[src/rtl/fifo_accumulator.sv]
// Drains VEC_LEN signed IL.FL words from a FIFO, sums them and offers the result on valid/ready.
// Define FIFO_ACC_SATURATE_EN to clamp the result to the word range instead of wrapping.
module fifo_accumulator #(
  parameter int unsigned IL           = 8,
  parameter int unsigned FL           = 12,
  parameter int unsigned IN_BUS_WIDTH = IL + FL,
  parameter int unsigned VEC_LEN      = 16,
  parameter int unsigned CNT_WIDTH    = $clog2(VEC_LEN + 1),
  parameter int unsigned ACC_WIDTH    = IN_BUS_WIDTH + $clog2(VEC_LEN) + 1
) (
  input  logic                    clk,
  input  logic                    reset,
  input  logic                    start,
  input  logic                    fifo_empty,
  input  logic [IN_BUS_WIDTH-1:0] fifo_data,
  output logic                    fifo_rd_en,
  output logic [IN_BUS_WIDTH-1:0] sum_out,
  output logic                    sum_valid,
  input  logic                    sum_ready,
  output logic                    busy
);

  typedef enum logic [1:0] {StIdle, StRun, StOut} state_e;

  localparam logic [CNT_WIDTH-1:0] VecLenC = CNT_WIDTH'(VEC_LEN);
  localparam logic [CNT_WIDTH-1:0] LastC   = CNT_WIDTH'(VEC_LEN - 1);

  state_e                       state;
  logic [CNT_WIDTH-1:0]         issued;
  logic [CNT_WIDTH-1:0]         received;
  logic                         rd_vld;
  logic signed [ACC_WIDTH-1:0]  acc;
  logic signed [ACC_WIDTH-1:0]  acc_next;
  logic [IN_BUS_WIDTH-1:0]      sum_conv;

  assign fifo_rd_en = (state == StRun) && !fifo_empty && (issued < VecLenC);
  assign busy       = (state != StIdle);
  assign acc_next   = acc + ACC_WIDTH'($signed(fifo_data));

`ifdef FIFO_ACC_SATURATE_EN
  localparam logic signed [ACC_WIDTH-1:0] AccMax = (ACC_WIDTH'(1) <<< (IN_BUS_WIDTH - 1)) - 1;
  localparam logic signed [ACC_WIDTH-1:0] AccMin = -AccMax - 1;

  always_comb begin
    if (acc_next > AccMax) begin
      sum_conv = {1'b0, {(IN_BUS_WIDTH - 1){1'b1}}};
    end else if (acc_next < AccMin) begin
      sum_conv = {1'b1, {(IN_BUS_WIDTH - 1){1'b0}}};
    end else begin
      sum_conv = acc_next[IN_BUS_WIDTH-1:0];
    end
  end
`else
  assign sum_conv = acc_next[IN_BUS_WIDTH-1:0];
`endif

  always_ff @(posedge clk) begin
    if (reset) begin
      state     <= StIdle;
      issued    <= '0;
      received  <= '0;
      rd_vld    <= 1'b0;
      acc       <= '0;
      sum_out   <= '0;
      sum_valid <= 1'b0;
    end else begin
      rd_vld <= fifo_rd_en;
      if (fifo_rd_en) begin
        issued <= issued + CNT_WIDTH'(1);
      end
      unique case (state)
        StIdle: begin
          if (start) begin
            state    <= StRun;
            acc      <= '0;
            issued   <= '0;
            received <= '0;
          end
        end
        StRun: begin
          // Data arrives one cycle after its read; the last arrival closes the job.
          if (rd_vld) begin
            acc      <= acc_next;
            received <= received + CNT_WIDTH'(1);
            if (received == LastC) begin
              state     <= StOut;
              sum_out   <= sum_conv;
              sum_valid <= 1'b1;
            end
          end
        end
        StOut: begin
          if (sum_ready) begin
            state     <= StIdle;
            sum_valid <= 1'b0;
          end
        end
        default: state <= StIdle;
      endcase
    end
  end

endmodule

[config.mk]
export PLATFORM = ihp-sg13g2
export DESIGN_NAME = fifo_accumulator
export DESIGN_NICKNAME = d
export VERILOG_FILES = /design/src/rtl/fifo_accumulator.sv
export SDC_FILE = /design/constraint.sdc
export NUM_CORES = 1
export LEC_CHECK = 0
export BUFFER_PORTS_ARGS = -buffer_cell sg13g2_buf_2
export CORE_MARGIN = 25
export CORE_UTILIZATION = 53
export DETAILED_ROUTE_END_ITERATION = 10
export PLACE_DENSITY = 0.74
export REMOVE_ABC_BUFFERS = 1
export SLEW_MARGIN = 10
export SYNTH_ARGS = -nofsm -noshare
export SYNTH_HDL_FRONTEND = slang
export SYNTH_SLANG_ARGS = --single-unit
[constraint.sdc]
create_clock -name clk -period 4.9 [get_ports clk]
set_clock_uncertainty 0.1 [all_clocks]
set_input_delay 0.98 -clock clk [delete_from_list [all_inputs] [get_ports clk]]
set_output_delay 0.98 -clock clk [all_outputs]
set_load 0.1 [all_outputs]
==> reports/summary.txt, run 1 <==
status -> finished, final reports clean
post_cts resized -> 0
peak supply drop -> 0.00151 V
power density over cell area -> 112 mW/mm²
Max stage delay on crit path -> 0.30 ns
Avg Cell Area, Syn -> 14.2 µm²
Final period util -> 54.9%
first-pass GRT wire length -> 20.4 mm
Core Util, Final -> 60.0%
final WL -> 12.3 mm
Well Taps -> 0
Worst-Skew Late Latency -> 0.24 ns
crit path time final -> 2.69 ns
crit path DAT -> 1.61 ns
Synth cell types -> 36
Final nets -> 600
worst rel slew slack -> 85.6%
row count -> 29
initial antenna violation count -> 0
grt ovf -> 0
crit path cell chain -> buf_2, nor3_1, buf_2
initial core utilization -> 55.1%
postcts setup bufs -> 0
max-fanout violation count -> 0
WP buf/inv -> 2
vias in the first global route -> 3353
YS warnings -> 1
Post-Synthesis Cells -> 479
number of I/O port buffers -> 47
htree depth -> 3
WL/cell -> 21.3 µm
largest net degree at the start of global routing -> 9
CORE AREA -> 0.0124 mm²
Worst setup SP type -> input port
post-DP HPWL -> 9.73 mm
Area Growth Syn to Fin -> 8.95%
CP max stage cell -> buf_2
Longest Clk Path Bufs -> 2
DR pass1 iterations -> 5
leakage power -> 0.329 µW
Synth Register Bits -> 54
Total Routing Usage GR -> 6.56%
Max Fclk -> 372 MHz
GPL Wtd Cong -> 0.498
CTS Buf Count -> 9
height of the die -> 163 µm
Crit. End Element -> output port
Filler cells -> 713
Die X -> 163 µm
sequential fraction of the synthesis area -> 38.8%
CTS Hold Bufs -> 0
cell family with most CP delay -> buffers and inverters
Max Cap Violations -> 0
crit path kind -> in -> out
Reg clk slew, reported paths -> 0.05 ns
setup TNS -> 0 ns
unrepaired setup endpoints after global routing -> no
Final Max Tran Viols -> 0
Worst Path Required -> 3.82 ns
Remaining DRCs -> 0
ANT cells -> 0
# setup viols final -> 0
num ports -> 48
post-DR vias/cell -> 5.82
HP Class -> reg -> reg
Worst path most repeated cell -> buf_2
post-route ant nets -> 0
via count -> 3347
share of layout cells above drive strength 1 -> 11.0%
worst slew pin tran -> 0.361 ns
post-synthesis cell area -> 0.00681 mm²
highest net fanout along the worst path -> 5
Final Hold Fails -> 0
clock root buffer -> buf_4
drt first-iter violations -> 214
die area -> 0.0267 mm²
clock sinks -> 54
CTS tree -> done
tightest hold or removal path, delay by kind of cell, from the launching register on:
kind | cells | cell delay (ns)
flops | 1 | 0.19
compound gates | 1 | 0.04
simple gates | 1 | 0.03
cell type report:
type / count / area (µm²) / area share, %
inverter: 18 / 98.0 / 1.32
multi-input combinational: 368 / 3550 / 47.8
tie: 54 / 392 / 5.28
timing repair buffer: 70 / 593 / 8.00
clock inverter: 2 / 10.9 / 0.147
sequential: 54 / 2650 / 35.6
clock buffer: 9 / 131 / 1.76
logic make-up (layout without fill, tap and decap cells):
logic type	after synthesis	count (layout)	synth area share (%)
AOI/OAI and AO/OA	115	115	17.2
xor gates and xnor gates	33	33	7.03
buffers and inverters	56	99	8.92
DFF	54	54	38.8
muxes	2	2	0.533
other	1	54	0.107
and+or+nand+nor	218	218	27.4
stage by stage:
stage	area, µm²	setup WS (ns)	power [µW]	instances	hold slack, ns
after global routing	7420	2.07	866	575	0.221
after detailed placement	7280	1.98	676	564	0.180
final	7420	2.21	834	575	0.194
after CTS	7420	2.22	840	575	0.195
after global placement	7280	2.04	674	564	0.172
after floorplan	6690	1.78	649	494	0.162
layout by cell type, fill, tap and decap left out, types with 10 or more instances in the layout:
cell type,netlist,final
buf_1,20,23
buf_2,1,47
a22oi_1,13,13
xor2_1,10,10
dfrbpq_1,54,54
and2_1,12,12
a21o_1,18,18
xnor2_1,23,23
nor2_1,62,62
a21oi_1,49,49
nand2_1,52,52
nor3_1,25,25
nand3_1,19,19
inv_1,18,20
o21ai_1,28,28
tiehi,1,54
metal layers:
metal,track usage (%),wire length [µm],vias up
Metal1,-,-,1805
Metal2,17.0,6600,1481
Metal3,9.96,5340,61
Metal4,0.0684,335,0
Metal5,0,0,-
final timing paths:
kind / cells past startpoint / slack, ns / endpoint / from
worst min register to register: 2 / 0.19 / issued[4]$_SDFF_PP0_ / issued[4]$_SDFF_PP0_
worst max register to register: 10 / 2.81 / acc[13]$_SDFFE_PP0P_ / acc[1]$_SDFFE_PP0P_
worst max-delay path: 3 / 2.21 / fifo_rd_en / fifo_empty
worst min-delay path: 2 / 0.19 / issued[4]$_SDFF_PP0_ / issued[4]$_SDFF_PP0_
power breakdown:
| part | switching, µW | internal, µW |
|---|---|---|
| clock network | 97.2 | 69.1 |
| registers | 2.25 | 597 |
| logic | 44.8 | 24.2 |
Yosys cell counts:
cell type      number  area, µm²
a21o_1             18        229
a21o_2              1       14.5
a21oi_1            49        445
a21oi_2             2       29.0
a221oi_1            4       58.1
a22oi_1            13        141
and2_1             12        109
and3_1              2       25.4
and4_1              2       29.0
buf_1              20        145
buf_2               1       9.07
buf_4               4       58.1
buf_8              12        283
dfrbpq_1           54       2650
dlygate4sd1_1       1       14.5
inv_1              18       98.0
mux2_1              2       36.3
nand2_1            52        377
nand2_2             1       10.9
nand2b_1            5       45.4
nand3_1            19        172
nand3b_1            4       50.8
nand4_1             9       98.0
nor2_1             62        450
nor2b_1             9       81.6
nor3_1             25        227
nor4_1              4       43.5
nor4_2              1       21.8
o21ai_1            28        254
or2_1               5       45.4
or2_2               2       21.8
or3_1               1       12.7
or4_1               3       43.5
tiehi               1       7.26
xnor2_1            23        334
xor2_1             10        145
flip-flops by register name, summed over array words and instances, names as in the netlist:
signal and count:
issued 5, sum_out 20, sum_valid 1, state 2, acc 20, rd_vld 1
received 5
Power figures use the tool's default switching activity.
==> run 2, diff against run 1 <==
- PLACE_DENSITY: 0.74 -> 0.77
- clock period: 4.9 -> 2.2 ns (I/O delays scaled with it)
==> reports/summary.txt, run 2 (synthesis gave the netlist of run 1 again) <==
WL/cell -> 21.3 µm (about the same)
height of the die -> 163 µm (unchanged)
HP Class -> reg -> reg
Max Fclk -> 492 MHz
combinational share of power -> 8.5% (+0.2 points)
CORE AREA -> 0.0124 mm² (unchanged)
clock sinks -> 54 (unchanged)
Area Growth Syn to Fin -> 10.2%
Cell Int Power -> 1540 µW (+120%)
GPL Wtd Cong -> 0.496 (-0.46%)
DP Worst Slack -> -0.0855 ns (-2.06 ns)
CTS Hold Bufs -> 0 (unchanged)
Seq pwr share -> 71.7% (about the same)
unrepaired setup endpoints after global routing -> no
Filler cells -> 703 (-1.4%)
postcts setup bufs -> 0 (unchanged)
largest net degree at the start of global routing -> 9 (unchanged)
CTS Buf Count -> 9 (unchanged)
drt first-iter violations -> 247 (+15%)
htree depth -> 3 (unchanged)
number of I/O port buffers -> 47 (unchanged)
initial core utilization -> 55.1% (unchanged)
status -> finished, final reports clean
Worst-Skew Late Latency -> 0.24 ns (about the same)
Final Hold Fails -> 0 (unchanged)
hold_ws -> 0.191 ns (-0.00299 ns)
sw frac -> 17.3% (+0.058 points)
routed wl Metal4 -> 438 µm (+31%)
commonest cells after routing, fill and taps aside -> nor2_1, dfrbpq_1, tiehi
highest net fanout along the worst path -> 4 (-1)
Final period util -> 92.4%
max-fanout violation count -> 0 (unchanged)
commonest non-fill, non-tap cell in the layout -> nor2_1
Metal3 routed WL -> 5.33 mm (-0.19%)
post-route setup slack -> 0.167 ns (-2.04 ns)
leakage power -> 0.324 µW (-1.5%)
crit path DAT -> 2.05 ns (+0.44 ns)
num ports -> 48 (unchanged)
Metal2 Wirelength -> 6.75 mm (+2.3%)
via count -> 3404 (+1.7%)
Worst setup SP type -> input port
Crit. End Element -> register
share of layout cells above drive strength 1 -> 10.7% (-0.22 points)
final WL -> 12.5 mm (+2.1%)
post-DR vias/cell -> 5.80 (-0.38%)
peak supply drop -> 0.00564 V (+270%)
worst slew pin tran -> 0.304 ns (-0.0574 ns)
biggest regs -> acc (20), sum_out (20)
crit path time final -> 2.03 ns
ANT cells -> 0 (unchanged)
Reg clk slew, reported paths -> 0.05 ns (about the same)
worst rel slew slack -> 87.9% (+2.3 points)
Max Cap Violations -> 0 (unchanged)
crit path kind -> in -> reg
power density over cell area -> 248 mW/mm² (+120%)
# setup viols final -> 0 (unchanged)
initial antenna violation count -> 0 (unchanged)
row count -> 29 (unchanged)
Final nets -> 612 (+2.0%)
Remaining DRCs -> 0 (unchanged)
vias in the first global route -> 3413 (+1.8%)
grt ovf -> 0 (unchanged)
Sequential Area -> 0.00265 mm² (unchanged)
Longest Clk Path Bufs -> 2 (unchanged)
Multi-input gate area -> 0.00355 mm² (unchanged)
Well Taps -> 0 (unchanged)
Design Power -> 1860 µW (+120%)
Clk network pwr share -> 19.9% (about the same)
switching pwr -> 323 µW (+120%)
Highest Signal Layer -> Metal5
die area -> 0.0267 mm² (unchanged)
CTS tree -> done
clock root buffer -> buf_4
first-pass GRT wire length -> 20.6 mm (+1.1%)
Final Max Tran Viols -> 0 (unchanged)
DR pass1 iterations -> 4 (-1)
post-DP HPWL -> 10.0 mm (+3.0%)
Worst Path Required -> 2.22 ns (-1.60 ns)
Die X -> 163 µm (unchanged)
post-route ant nets -> 0 (unchanged)
Total Routing Usage GR -> 6.64% (+0.082 points)
==> run 2: power groups by stage <==
| stage | Clock, µW | Combinational [µW] | Sequential, µW |
|---|---|---|---|
| after detailed placement | 0 | 154 | 1350 |
| after global routing | 420 | 176 | 1330 |
| after floorplan | 0 | 93.5 | 1350 |
| final | 370 | 157 | 1330 |
| after CTS | 384 | 155 | 1330 |
| after global placement | 0 | 150 | 1350 |
==> run 2: cell type report <==
type | count | share of cell area, %
multi-input combinational | 368 | 47.3
sequential | 54 | 35.2
timing repair buffer | 82 | 9.06
tie | 54 | 5.22
clock buffer | 9 | 1.74
inverter | 18 | 1.30
clock inverter | 2 | 0.145
==> run 2: critical path: stages <==
cell and delay [ns]:
buf_2 0.07, a22oi_1 0.10, o21ai_1 0.11, a221oi_1 0.28, a21o_2 0.17, nand4_1 0.18
nand4_1 0.10, nand3_1 0.10, a221oi_1 0.23, mux2_1 0.22, a21oi_2 0.06
==> run 2: per-stage QoR <==
| step | TNS [ns] | util, % | instance area [µm²] | cells |
|---|---|---|---|---|
| final | 0 | 60.7 | 7510 | 587 |
| after global routing | 0 | 60.7 | 7510 | 587 |
| after CTS | 0 | 60.7 | 7510 | 587 |
| after detailed placement | -0.258 | 59.6 | 7370 | 576 |
| after global placement | -0.0414 | 59.6 | 7370 | 576 |
| after floorplan | -0.267 | - | 6690 | 494 |
==> run 2: repair_timing <==
item,4_1_cts,5_1_grt
endpoints found under the setup margin,0,1
endpoints found under the hold margin,0,0
gates resized for setup,0,0
==> run 2: path summary, 6_finish.rpt <==
kind / start / to / slack (ns) / depth (start not counted)
worst max-delay path: fifo_data[1] / acc[13]$_SDFFE_PP0P_ / 0.17 / 11
worst min-delay path: issued[4]$_SDFF_PP0_ / issued[4]$_SDFF_PP0_ / 0.19 / 2
worst min register to register: issued[4]$_SDFF_PP0_ / issued[4]$_SDFF_PP0_ / 0.19 / 2
worst max register to register: acc[1]$_SDFFE_PP0P_ / acc[13]$_SDFFE_PP0P_ / 0.19 / 10
==> run 2: per-layer routing <==
metal	global-route usage (%)	vias up
Metal1	-	1828
Metal4	0.154	2
Metal2	17.1	1489
Metal3	10.1	85
Metal5	0	-
==> run 3, diff against run 2 <==
- GPL_TIMING_DRIVEN: default -> 1
- PLACE_DENSITY: 0.77 -> 0.74
- clock period: 2.2 -> 2.51 ns (I/O delays scaled with it)
==> reports/summary.txt, run 3 (synthesis gave the netlist of run 1 again) <==
clock sinks -> 54 (unchanged)
max-fanout violation count -> 0 (unchanged)
final WL -> 12.3 mm (-1.8%)
post_cts resized -> 0 (unchanged)
vias in the first global route -> 3348 (-1.9%)
Well Taps -> 0 (unchanged)
DR pass1 iterations -> 4 (unchanged)
Crit. End Element -> register
initial core utilization -> 55.1% (unchanged)
number of I/O port buffers -> 47 (unchanged)
commonest cells after routing, fill and taps aside -> nor2_1, dfrbpq_1, tiehi
post-DR vias/cell -> 5.71 (-1.5%)
Worst path most repeated cell -> o21ai_1
Critical Path Source -> fifo_data[0]
CP max stage cell -> o21ai_1
setup TNS -> 0 ns (unchanged)
Final Max Tran Viols -> 0 (unchanged)
power density over cell area -> 218 mW/mm² (-12%)
height of the die -> 163 µm (unchanged)
crit path cell chain -> buf_2, a22oi_1, o21ai_1, a221oi_1, o21ai_1, o21ai_1, nand3_1, nand4_1, o21ai_1, a21o_1, nand3_1
Worst Path Required -> 2.52 ns (+0.30 ns)
Longest Clk Path Bufs -> 2 (unchanged)
crit path DAT -> 2.20 ns (+0.15 ns)
Final nets -> 603 (-1.5%)
drt first-iter violations -> 342 (+38%)
Reg clk slew, reported paths -> 0.05 ns (about the same)
Cells after DPL -> 567 (-1.6%)
worst rel slew slack -> 85.9% (-2.0 points)
unrepaired setup endpoints after global routing -> no
CORE AREA -> 0.0124 mm² (unchanged)
GPL Wtd Cong -> 0.501 (+1.0%)
Worst-Skew Late Latency -> 0.23 ns (about the same)
R2R Path Start -> acc[1]$_SDFFE_PP0P_
Max Fclk -> 458 MHz
grt ovf -> 0 (unchanged)
Design Power -> 1630 µW (-13%)
initial antenna violation count -> 0 (unchanged)
hold_ws -> 0.198 ns (+0.00775 ns)
Die X -> 163 µm (unchanged)
htree depth -> 3 (unchanged)
Worst setup SP type -> input port
peak supply drop -> 0.00213 V (-62%)
die area -> 0.0267 mm² (unchanged)
fin cells -> 578 (-1.5%)
worst slew pin tran -> 0.353 ns (+0.0492 ns)
ANT cells -> 0 (unchanged)
r2r worst-path depth -> 10 (unchanged)
highest net fanout along the worst path -> 6 (+2)
post-route ant nets -> 0 (unchanged)
largest net degree at the start of global routing -> 9 (unchanged)
crit path kind -> in -> reg
# setup viols final -> 0 (unchanged)
biggest regs -> acc (20), sum_out (20)
num ports -> 48 (unchanged)
commonest non-fill, non-tap cell in the layout -> nor2_1
via count -> 3302 (-3.0%)
CTS tree -> done
Max stage delay on crit path -> 0.26 ns (-0.02 ns)
RR Endpoint -> acc[19]$_SDFFE_PP0P_
CTS Buf Count -> 9 (unchanged)
status -> finished, final reports clean
CP Capture Point -> acc[19]$_SDFFE_PP0P_
WL/cell -> 21.3 µm (-0.31%)
post-DP HPWL -> 9.94 mm (-0.87%)
crit path time final -> 2.18 ns
share of layout cells above drive strength 1 -> 10.9% (+0.17 points)
Final period util -> 87.0%
leakage power -> 0.329 µW (+1.7%)
clock root buffer -> buf_4
Filler cells -> 698 (-0.71%)
R2R Setup Slk -> 0.39 ns (+0.20 ns)
Area Growth Syn to Fin -> 9.27%
first-pass GRT wire length -> 20.4 mm (-1.3%)
Total Routing Usage GR -> 6.56% (-0.082 points)
row count -> 29 (unchanged)
HP Class -> reg -> reg
Remaining DRCs -> 0 (unchanged)
CTS Hold Bufs -> 0 (unchanged)
Final Hold Fails -> 0 (unchanged)
Max Cap Violations -> 0 (unchanged)
postcts setup bufs -> 0 (unchanged)
## run 3: changes by cell type in the layout (fill, tap and decap cells not counted)
cell and delta:
buf_1 -9
## run 3: area by class of cell
class                   count  area (µm²)  share of cell area [%]
clock inverters             2        10.9                   0.146
inverters                  18        98.0                    1.32
tie cells                  54         392                    5.27
clock buffers               9         131                    1.76
flip-flops and latches     54        2650                    35.5
repair buffers             73         615                    8.26
multi-input cells         368        3550                    47.7
## run 3: how the worst min path moves through the flow
| stage | start | endpoint | slack [ns] | cells after the start |
|---|---|---|---|---|
| finish | sum_out[16]$_SDFFE_PP0P_ | sum_out[16]$_SDFFE_PP0P_ | 0.20 | 2 |
| global route | sum_out[16]$_SDFFE_PP0P_ | sum_out[16]$_SDFFE_PP0P_ | 0.22 | 2 |
| CTS | sum_out[17]$_SDFFE_PP0P_ | sum_out[17]$_SDFFE_PP0P_ | 0.20 | 2 |
| detailed placement | issued[4]$_SDFF_PP0_ | issued[4]$_SDFF_PP0_ | 0.18 | 2 |
| global placement | issued[4]$_SDFF_PP0_ | issued[4]$_SDFF_PP0_ | 0.17 | 2 |
| floorplan | issued[4]$_SDFF_PP0_ | issued[4]$_SDFF_PP0_ | 0.16 | 2 |
## run 3: stage by stage
step	utilization [%]	instance area, µm²	setup WS [ns]
floorplan	-	6690	0.0949
global placement	59.0	7300	0.188
detailed placement	59.0	7300	0.107
CTS	60.2	7440	0.364
global route	60.2	7440	0.141
finish	60.2	7440	0.327
## run 3: power breakdown
| part | internal, µW | switching, µW |
|---|---|---|
| clock network | 135 | 186 |
| logic | 47.4 | 87.9 |
| registers | 1160 | 4.44 |
| total | 1350 | 278 |
## run 3: critical path, delay by kind of cell
family / cells / cell delay (ns)
AO/OA/AOI/OAI: 7 / 1.28
buffers and inverters: 1 / 0.08
AND/OR/NAND/NOR: 3 / 0.34
## run 3: layer usage
| layer | wire (µm) | part of all wire (%) | global-route usage (%) |
|---|---|---|---|
| Metal5 | 0 | 0 | 0 |
| Metal4 | 440 | 3.6 | 0.0684 |
| Metal3 | 5360 | 44 | 9.93 |
| Metal2 | 6490 | 53 | 17.1 |
